## config.mk

```make
export PLATFORM = ihp-sg13g2
export DESIGN_NAME = tohost_monitor
export DESIGN_NICKNAME = d
export VERILOG_FILES = /design/src/rtl/tohost_pkg.sv /design/src/rtl/console_fifo.sv /design/src/rtl/tohost_monitor.sv
export SDC_FILE = /design/constraint.sdc
export NUM_CORES = 1
export LEC_CHECK = 0
export ABC_AREA = 0
export BUFFER_PORTS_ARGS = -buffer_cell sg13g2_buf_1
export CAP_MARGIN = 20
export CORE_AREA = 20 20 191 228
export DETAILED_ROUTE_END_ITERATION = 8
export DIE_AREA = 0 0 211 248
export PLACE_DENSITY = 0.78
export SLEW_MARGIN = 20
export SYNTH_ARGS = -nofsm -noshare
export SYNTH_HDL_FRONTEND = slang
export SYNTH_HIERARCHICAL = 1
export SYNTH_SLANG_ARGS = --single-unit
```

## constraint.sdc

```tcl
create_clock -name clk -period 3.84 [get_ports clk]
set_input_delay 0 -clock clk [delete_from_list [all_inputs] [get_ports clk]]
set_output_delay 0 -clock clk [all_outputs]
set_load 0.05 [all_outputs]
```

## src/rtl/tohost_pkg.sv

```systemverilog
// tohost_pkg: shared state encoding and default addresses for the tohost monitor.
package tohost_pkg;
  typedef enum logic [1:0] {
    ST_RUN     = 2'd0,
    ST_PASS    = 2'd1,
    ST_FAIL    = 2'd2,
    ST_TIMEOUT = 2'd3
  } state_e;
  localparam logic [31:0] DEF_TOHOST_ADDR  = 32'h0000_1000;
  localparam logic [31:0] DEF_PUTCHAR_ADDR = 32'h0000_1004;
  localparam logic [31:0] PASS_VALUE       = 32'd1;
endpackage

```

## src/rtl/console_fifo.sv

```systemverilog
// console_fifo: byte-wide synchronous FIFO with extra-bit pointers for full detection.
module console_fifo #(
  parameter int unsigned DEPTH = 16
) (
  input  logic       clk,
  input  logic       rst,
  input  logic       push,
  input  logic [7:0] din,
  input  logic       pop,
  output logic [7:0] dout,
  output logic       empty,
  output logic       full
);
  localparam int AW = $clog2(DEPTH);
  localparam logic [AW:0] ONE = 1;
  logic [AW:0] wr_q, wr_d, rd_q, rd_d;
  logic [7:0] mem_q [DEPTH];
  logic do_push, do_pop;
  assign empty = wr_q == rd_q;
  assign full = (wr_q[AW] != rd_q[AW]) && (wr_q[AW-1:0] == rd_q[AW-1:0]);
  assign do_pop = pop && !empty;
  // A pop in the same cycle frees the slot, so a push into a full FIFO still lands.
  assign do_push = push && (!full || do_pop);
  assign dout = mem_q[rd_q[AW-1:0]];
  always_comb begin
    wr_d = do_push ? wr_q + ONE : wr_q;
    rd_d = do_pop ? rd_q + ONE : rd_q;
  end
  always_ff @(posedge clk) begin
    if (rst) begin
      wr_q <= '0;
      rd_q <= '0;
    end else begin
      wr_q <= wr_d;
      rd_q <= rd_d;
    end
  end
  always_ff @(posedge clk) begin
    if (do_push) mem_q[wr_q[AW-1:0]] <= din;
  end
endmodule

```

## src/rtl/tohost_monitor.sv

```systemverilog
// tohost_monitor: snoops data-memory writes for the tohost verdict, console bytes and a watchdog.
module tohost_monitor
  import tohost_pkg::*;
#(
  parameter logic [31:0] TOHOST_ADDR    = DEF_TOHOST_ADDR,
  parameter logic [31:0] PUTCHAR_ADDR   = DEF_PUTCHAR_ADDR,
  parameter int unsigned TIMEOUT_CYCLES = 6000,
  parameter int unsigned FIFO_DEPTH     = 16
) (
  input  logic        clk,
  input  logic        rst,
  input  logic        mem_we,
  input  logic [31:0] mem_addr,
  input  logic [31:0] mem_wdata,
  output logic        done,
  output logic        pass,
  output logic        timeout,
  output logic [30:0] fail_code,
  output logic [31:0] cycle_count,
  output logic        con_valid,
  output logic [7:0]  con_data,
  input  logic        con_ready,
  output logic        con_overflow
);
  localparam bit WD_EN = TIMEOUT_CYCLES != 0;
  localparam logic [31:0] WD_LAST = 32'(TIMEOUT_CYCLES - 1);
  localparam logic [31:0] ONE32 = 32'd1;
  state_e state_q, state_d;
  logic [30:0] fail_q, fail_d;
  logic [31:0] cnt_q, cnt_d;
  logic ovf_q, ovf_d;
  logic tohost_hit, putchar_hit, con_push, con_pop, con_full, con_empty;
  logic unused_addr;
  assign unused_addr = ^mem_addr[1:0];
  assign tohost_hit = mem_we && (mem_addr[31:2] == TOHOST_ADDR[31:2]);
  assign putchar_hit = mem_we && (mem_addr[31:2] == PUTCHAR_ADDR[31:2]);
  assign con_push = putchar_hit;
  assign con_valid = !con_empty;
  assign con_pop = con_valid && con_ready;
  always_comb begin
    state_d = state_q;
    fail_d = fail_q;
    cnt_d = cnt_q;
    if (state_q == ST_RUN) begin
      cnt_d = (cnt_q == '1) ? cnt_q : cnt_q + ONE32;
      // Only odd tohost values carry a verdict; even ones are syscalls and ignored.
      if (tohost_hit && mem_wdata[0]) begin
        state_d = (mem_wdata == PASS_VALUE) ? ST_PASS : ST_FAIL;
        fail_d = (mem_wdata == PASS_VALUE) ? '0 : mem_wdata[31:1];
      end else if (WD_EN && cnt_q == WD_LAST) begin
        state_d = ST_TIMEOUT;
      end
    end
    ovf_d = ovf_q | (con_push && con_full && !con_pop);
  end
  always_ff @(posedge clk) begin
    if (rst) begin
      state_q <= ST_RUN;
      fail_q <= '0;
      cnt_q <= '0;
      ovf_q <= 1'b0;
    end else begin
      state_q <= state_d;
      fail_q <= fail_d;
      cnt_q <= cnt_d;
      ovf_q <= ovf_d;
    end
  end
  assign done = state_q != ST_RUN;
  assign pass = state_q == ST_PASS;
  assign timeout = state_q == ST_TIMEOUT;
  assign fail_code = fail_q;
  assign cycle_count = cnt_q;
  assign con_overflow = ovf_q;
  console_fifo #(.DEPTH(FIFO_DEPTH)) u_fifo (
    .clk  (clk),
    .rst  (rst),
    .push (con_push),
    .din  (mem_wdata[7:0]),
    .pop  (con_pop),
    .dout (con_data),
    .empty(con_empty),
    .full (con_full)
  );
endmodule

```

==> reports/qor.csv, run 1 <==
stage,metric,value,unit
placed_design,Placed Cells,1237,
route,drt first pass iters,5,
critical_path,CP endpoint kind,register,
clock_network,CTS tree,done,
placed_design,Final Wtd Congestion,0.6180,
finish,share of post-route cells with drive strength above 1,3.911,%
synth,post-synthesis sequential area ratio,53.72,%
timing,RSZ-0062 raised after global routing,false,
timing,Setup Total Neg Slack,0,ps
clock_network,post_cts resized,0,
floorplanning,Die Area,52330,µm²
timing,# setup viols final,0,
timing,Rel. slew slack,78.08,%
synth,Yosys reg bits,208,
synth,"top cells by area, synth","dfrbpq_1 (54%), mux2_1 (14%), mux4_1 (6.4%)",
synth,synthesized cell area,18970,µm²
timing,final hold vios,0,
floorplanning,core footprint,34780,µm²
clock_network,root buffer cell,buf_8,
outcome,status,"finished, final reports clean",
global_route,first-pass GRT wire length,55210,µm
clock_network,clock tree buffer depth,3,
critical_path,crit path DAT,2310,ps
floorplanning,die width,211,µm
synth,main flop type after synthesis,dfrbpq_1,
route,final WL,34900,µm
synth,Yosys top cell area share,53.72,%
finish,area growth from synthesis to layout,21.50,%
global_route,GRT overflow,0,
timing,Final min period,2127,ps
critical_path,CP Data Required Time,4020,ps
power_and_ir_drop,Static Leak,877.8,nW
placed_design,# port buffers,141,
clock_network,CTS Sinks,208,
hold_path,worst hold path class,input port to register,
synth,Cells after Synth,903,
route,post-DR vias/cell,5.860,
global_route,initial antenna violation count,0,
finish,n_diodes,0,
timing,crit share post-route,55.40,%
finish,fin cells,1304,
clock_network,number of H-tree levels,2,
timing,clock skew,9.990,ps
global_route,vias in the first global route,8130,
floorplanning,n_taps,0,
route,Vias,7641,
timing,Final Max Tran Viols,0,
route,# DRC,0,
clock_network,clock-pin slew on the worst setup and hold paths,30,ps
power_and_ir_drop,Cell Pwr Density,208.4,nW/µm²
synth,Mean Syn Cell Area,21.01,µm²
floorplanning,row count,54,
critical_path,crit path max fanout,8,
placed_design,detailed placement HPWL,26190,µm
route,antenna-violating nets left,0,
finish,Layout Utilization,66.26,%
finish,FILL cells,1564,
finish,nets,1372,
floorplanning,Ports,144,
route,initial drt markers,263,
global_route,largest net degree at the start of global routing,9,
critical_path,Crit Path Class,register to register,
clock_network,Skew-Pair Late Insertion Delay,300,ps
synth,cell accounting for the most synthesized area,dfrbpq_1,
power_and_ir_drop,VDD IR max,9.485,mV
synth,Unique masters post-synth,39,
job,max-cap violations,0,
timing,max-fanout violation count,0,
clock_network,CTS Buf Count,31,
critical_path,Worst setup SP type,register,
timing,Worst-Margin Slew,549.5,ps
route,routed len/inst,26.76,µm
floorplanning,die height,248,µm
global_route,GRT Overall Usage,8.895,%
timing,fmax,470.1,MHz
synth,YS warnings,4,
floorplanning,Starting Density,54.53,%
-- final timing paths --
| path | startpoint | end | slack [ps] | cells after the start |
|---|---|---|---|---|
| worst min register to register | fail_code[10] | fail_code[10] | 290 | 2 |
| worst min-delay path | mem_addr[20] | state_q[0] | 90 | 5 |
| worst max register to register | u_fifo/rd_q[0] | u_fifo/mem_q[13][7] | 1710 | 10 |
| worst max-delay path | u_fifo/rd_q[0] | u_fifo/mem_q[13][7] | 1710 | 10 |
-- power breakdown --
group	switching (mW)	total (mW)	internal, mW
Sequential	0.00187	2.94	2.94
Combinational	0.0698	0.108	0.0380
Clock	0.607	1.76	1.15
Total	0.679	4.80	4.12
-- cell type report --
class | count | area (µm²) | share of cell area [%]
repair buffers | 239 | 2043 | 8.865
tie cells | 208 | 1510 | 6.550
multi-input cells | 598 | 7813 | 33.90
clock buffers | 33 | 1388 | 6.023
inverters | 18 | 103.4 | 0.4487
flip-flops and latches | 208 | 10190 | 44.21
-- synthesized netlist by cell type, drive strengths merged, types with 4 or more instances --
| cell type | number |
|---|---|
| mux2 | 143 |
| a22oi | 16 |
| nor2b | 24 |
| nor4 | 26 |
| nor2 | 40 |
| a21oi | 74 |
| mux4 | 32 |
| nor3 | 32 |
| and3 | 6 |
| xor2 | 4 |
| nand2 | 89 |
| or3 | 11 |
| nand3 | 24 |
| or2 | 4 |
| and2 | 11 |
| inv | 18 |
| nand2b | 4 |
| nand4 | 24 |
| a21o | 5 |
| or4 | 6 |
| o21ai | 14 |
| buf | 77 |
| dfrbpq | 208 |
-- per-stage QoR --
step	instance area [µm²]	worst slack (ps)	hold WS, ps	power, mW
6_report	23050	1713	86.86	4.802
5_1_grt	23050	1531	107.9	4.905
4_1_cts	23050	1716	58.09	4.813
3_5_place_dp	21100	1679	186.2	3.045
3_3_place_gp	21100	1689	184.7	3.043
2_1_floorplan	20460	1959	110.4	3.013
-- placed cells by master (no fill, tap or decap), drive strengths merged, types with 32 or more instances in the layout --
cell,instances
dlygate4sd3,34
mux4,32
a21oi,74
tiehi,208
buf,238
nor3,32
dfrbpq,208
nor2,40
nand2,89
mux2,143
-- cells by family after synthesis --
group,share of synthesized area [%]
simple gates,14.76
flops,53.72
mux,20.11
compound gates,5.861
buf+inv,5.013
other cells,0.07653
xor+xnor,0.4592
-- flip-flops by register name, summed over array words and instances (netlist names), named ones only --
register and flops:
con_overflow 1, u_fifo/rd_q 5, u_fifo/wr_q 5, fail_code 31
u_fifo/mem_q 128, cycle_count 32, state_q 2
-- per-layer routing --
layer   wire length (µm)  GRT usage (%)
Metal5                 0              0
Metal4               780         0.2115
Metal3             15260          13.93
Metal2             18850          22.41
-- repair_timing --
item,4_1_cts,5_1_grt
hold buffers,34,0
endpoints found under the hold margin,45,0
setup buffers,0,0
-- worst max-delay path: stages, from the launching register on --
cell and delay (ps):
dfrbpq_1 230, xor2_1 140, nor4_2 320, and2_1 160
inv_1 50, nand2_1 60, inv_1 90, nor2_2 150
buf_1 230, a21o_1 350, mux2_1 240
Power figures use the tool's default switching activity.
==> run 2, diff against run 1 <==
--- a/config.mk
+++ b/config.mk
@@ -5,13 +5,13 @@
 export SDC_FILE = /design/constraint.sdc
 export NUM_CORES = 1
 export LEC_CHECK = 0
-export ABC_AREA = 0
+export ABC_AREA = 1
 export BUFFER_PORTS_ARGS = -buffer_cell sg13g2_buf_1
 export CAP_MARGIN = 20
-export CORE_AREA = 20 20 191 228
+export CORE_AREA = 20 20 200 238
 export DETAILED_ROUTE_END_ITERATION = 8
-export DIE_AREA = 0 0 211 248
-export PLACE_DENSITY = 0.78
+export DIE_AREA = 0 0 220 258
+export PLACE_DENSITY = 0.77
 export SLEW_MARGIN = 20
 export SYNTH_ARGS = -nofsm -noshare
 export SYNTH_HDL_FRONTEND = slang
==> constraint.sdc (replaced) <==
create_clock -name clk -period 2.25 [get_ports clk]
set_input_delay 0 -clock clk [delete_from_list [all_inputs] [get_ports clk]]
set_output_delay 0 -clock clk [all_outputs]
set_load 0.05 [all_outputs]
==> run 2 against run 1 <==
Die area is 8.5% higher. Largest power group unchanged. Clock skew is 3.7 ps lower. Register-to-register slack worse by 1500 ps.
==> reports/qor.csv, run 2 <==
stage,metric,value,unit
outcome,status,"finished, final reports clean",
synth,synthesized cell area,20940,µm²
synth,YS warnings,4,
critical_path,worst path buffer plus inverter count,3,
synth,Yosys reg bits,208,
finish,most frequent cells in the layout,"nand2_1 (326), buf_1 (242), dfrbpq_1 (208), tiehi (208), nand2_2 (136)",
power_and_ir_drop,Static Leak,954.7,nW
synth,Mean Syn Cell Area,14.98,µm²
critical_path,Worst setup SP type,register,
power_and_ir_drop,sw power,1.205,mW
floorplanning,die height,258,µm
critical_path,"CP delay by family, top",simple AND/OR/NAND/NOR gates,
timing,fmax,481.9,MHz
route,antenna-violating nets left,0,
timing,# setup viols final,0,
placed_design,detailed placement HPWL,32630,µm
power_and_ir_drop,Tot Pwr,8.244,mW
finish,fin cells,1812,
clock_network,clock tree buffer depth,3,
clock_network,post_cts resized,0,
critical_path,CP endpoint kind,register,
power_and_ir_drop,combinational power share,2.5,%
placed_design,Placed Cells,1745,
clock_network,Skew-Pair Late Insertion Delay,300,ps
finish,Post-Layout Inst Area,24740,µm²
finish,area growth from synthesis to layout,18.16,%
synth,Unique masters post-synth,32,
timing,Setup Total Neg Slack,0,ps
global_route,first-pass GRT wire length,67930,µm
critical_path,Crit Path Class,register to register,
floorplanning,core footprint,38000,µm²
finish,n_diodes,0,
critical_path,cells along the critical path,nand2_2 > nor3_2 > nand4_1 > buf_2 > nor3_2 > nand4_1 > nor3_2 > nand4_1 > nand2_2 > buf_1 > buf_1 > o21ai_1 > a21oi_1,
synth,cell accounting for the most synthesized area,dfrbpq_1,
floorplanning,row count,56,
critical_path,crit path DAT,2240,ps
power_and_ir_drop,part of the power in registers,60.9,%
timing,Final min period,2075,ps
global_route,initial antenna violation count,0,
job,max-cap violations,0,
synth,Yosys top cell area share,48.67,%
clock_network,CTS Sinks,208,
route,post-DR vias/cell,5.632,
power_and_ir_drop,VDD IR max,3.866,mV
route,initial drt markers,635,
clock_network,number of H-tree levels,2,
timing,crit share post-route,92.23,%
timing,max-fanout violation count,0,
global_route,GRT Overall Usage,10.20,%
placed_design,Placed Area,22820,µm²
placed_design,Final Wtd Congestion,0.6205,
finish,Layout Utilization,65.11,%
route,final WL,43710,µm
route,# DRC,0,
floorplanning,Die Area,56760,µm²
timing,final hold vios,0,
floorplanning,Ports,144,
timing,Worst-Margin Slew,624.6,ps
clock_network,CTS Buf Count,31,
global_route,GRT overflow,0,
timing,Rel. slew slack,75.09,%
synth,Cells after Synth,1398,
critical_path,CP Data Required Time,2420,ps
critical_path,critical path's largest stage delay,250,ps
critical_path,slowest CP cell,dfrbpq_1,
power_and_ir_drop,Cell Pwr Density,333.2,nW/µm²
route,drt first pass iters,5,
synth,most common cell in the netlist,nand2_1,
hold_path,worst hold path class,input port to register,
power_and_ir_drop,Clk pwr share,36.6,%
critical_path,crit path max fanout,8,
floorplanning,Starting Density,55.10,%
global_route,largest net degree at the start of global routing,9,
placed_design,# port buffers,141,
synth,main flop type after synthesis,dfrbpq_1,
clock_network,CTS tree,done,
global_route,vias in the first global route,10130,
timing,Final Max Tran Viols,0,
floorplanning,n_taps,0,
finish,Largest register FFs,128,
synth,"top cells by count, synth","nand2_1 (326), dfrbpq_1 (208), nand2_2 (136)",
clock_network,clock-pin slew on the worst setup and hold paths,30,ps
clock_network,root buffer cell,buf_8,
power_and_ir_drop,Power Internal,7.038,mW
route,Vias,10210,
power_and_ir_drop,Net Sw Frac,14.62,%
synth,post-synthesis sequential area ratio,48.67,%
floorplanning,die width,220,µm
route,routed len/inst,24.12,µm
finish,"most common cell after layout, fill and taps aside",nand2_1,
synth,"top cells by area, synth","dfrbpq_1 (49%), nand2_1 (11%), nand2_2 (7.1%)",
finish,nets,1880,
finish,share of post-route cells with drive strength above 1,11.15,%
timing,clock skew,6.311,ps
-- run 2: per-stage QoR --
stage,hold WS [ps],worst slack [ps]
CTS,15.19,190.7
finish,20.48,174.9
global placement,216.5,290.5
floorplan,138.0,368.9
global route,27.59,-25.90
detailed placement,220.3,207.0
-- run 2: metal layers --
| layer | track usage, % | routed length, µm | up-vias |
|---|---|---|---|
| Metal4 | 0.4785 | 2353 | 4 |
| Metal1 | - | - | 5255 |
| Metal5 | 0 | 23 | - |
| Metal2 | 25.68 | 21890 | 4570 |
| Metal3 | 15.82 | 19440 | 377 |
-- run 2: power by group through the flow --
stage | clock network [mW] | registers, mW | logic (mW)
floorplan | 0 | 5.07 | 0.101
global placement | 0 | 5.06 | 0.161
detailed placement | 0 | 5.06 | 0.163
CTS | 3.04 | 5.02 | 0.196
global route | 3.16 | 5.02 | 0.230
finish | 3.02 | 5.02 | 0.208
-- run 2: worst paths after layout --
kind | start | endpoint | slack (ps) | cells past startpoint
worst min register to register | fail_code[7] | fail_code[7] | 290 | 2
worst max register to register | cycle_count[0] | cycle_count[9] | 170 | 13
worst min-delay path | mem_wdata[2] | u_fifo/mem_q[11][2] | 20 | 3
worst max-delay path | cycle_count[0] | cycle_count[9] | 170 | 13
-- run 2: repair_timing --
action                                 in CTS  in global routing
endpoints found under the hold margin      41                  0
hold buffers                               31                  0
setup buffers                               0                  3
setup endpoints to repair                   0                 13
-- run 2: cell type report --
class | count | area, µm²
Inverter | 136 | 756.6
Timing Repair Buffer | 277 | 2304
Tie cell | 208 | 1510
Multi-Input combinational cell | 950 | 8593
Fill cell | 1951 | 13260
Clock buffer | 33 | 1388
Sequential cell | 208 | 10190
-- run 2: kinds of logic after synthesis --
family / Yosys count / synth area share, %
xor+xnor: 21 / 1.456
flops: 208 / 48.67
simple gates: 708 / 29.97
other cells: 2 / 0.06932
compound gates: 221 / 9.618
buf+inv: 238 / 10.23
-- run 2: tightest hold or removal path, stage by stage --
cell	delay [ps]
buf_1	160
nand2_1	80
nand2_1	40
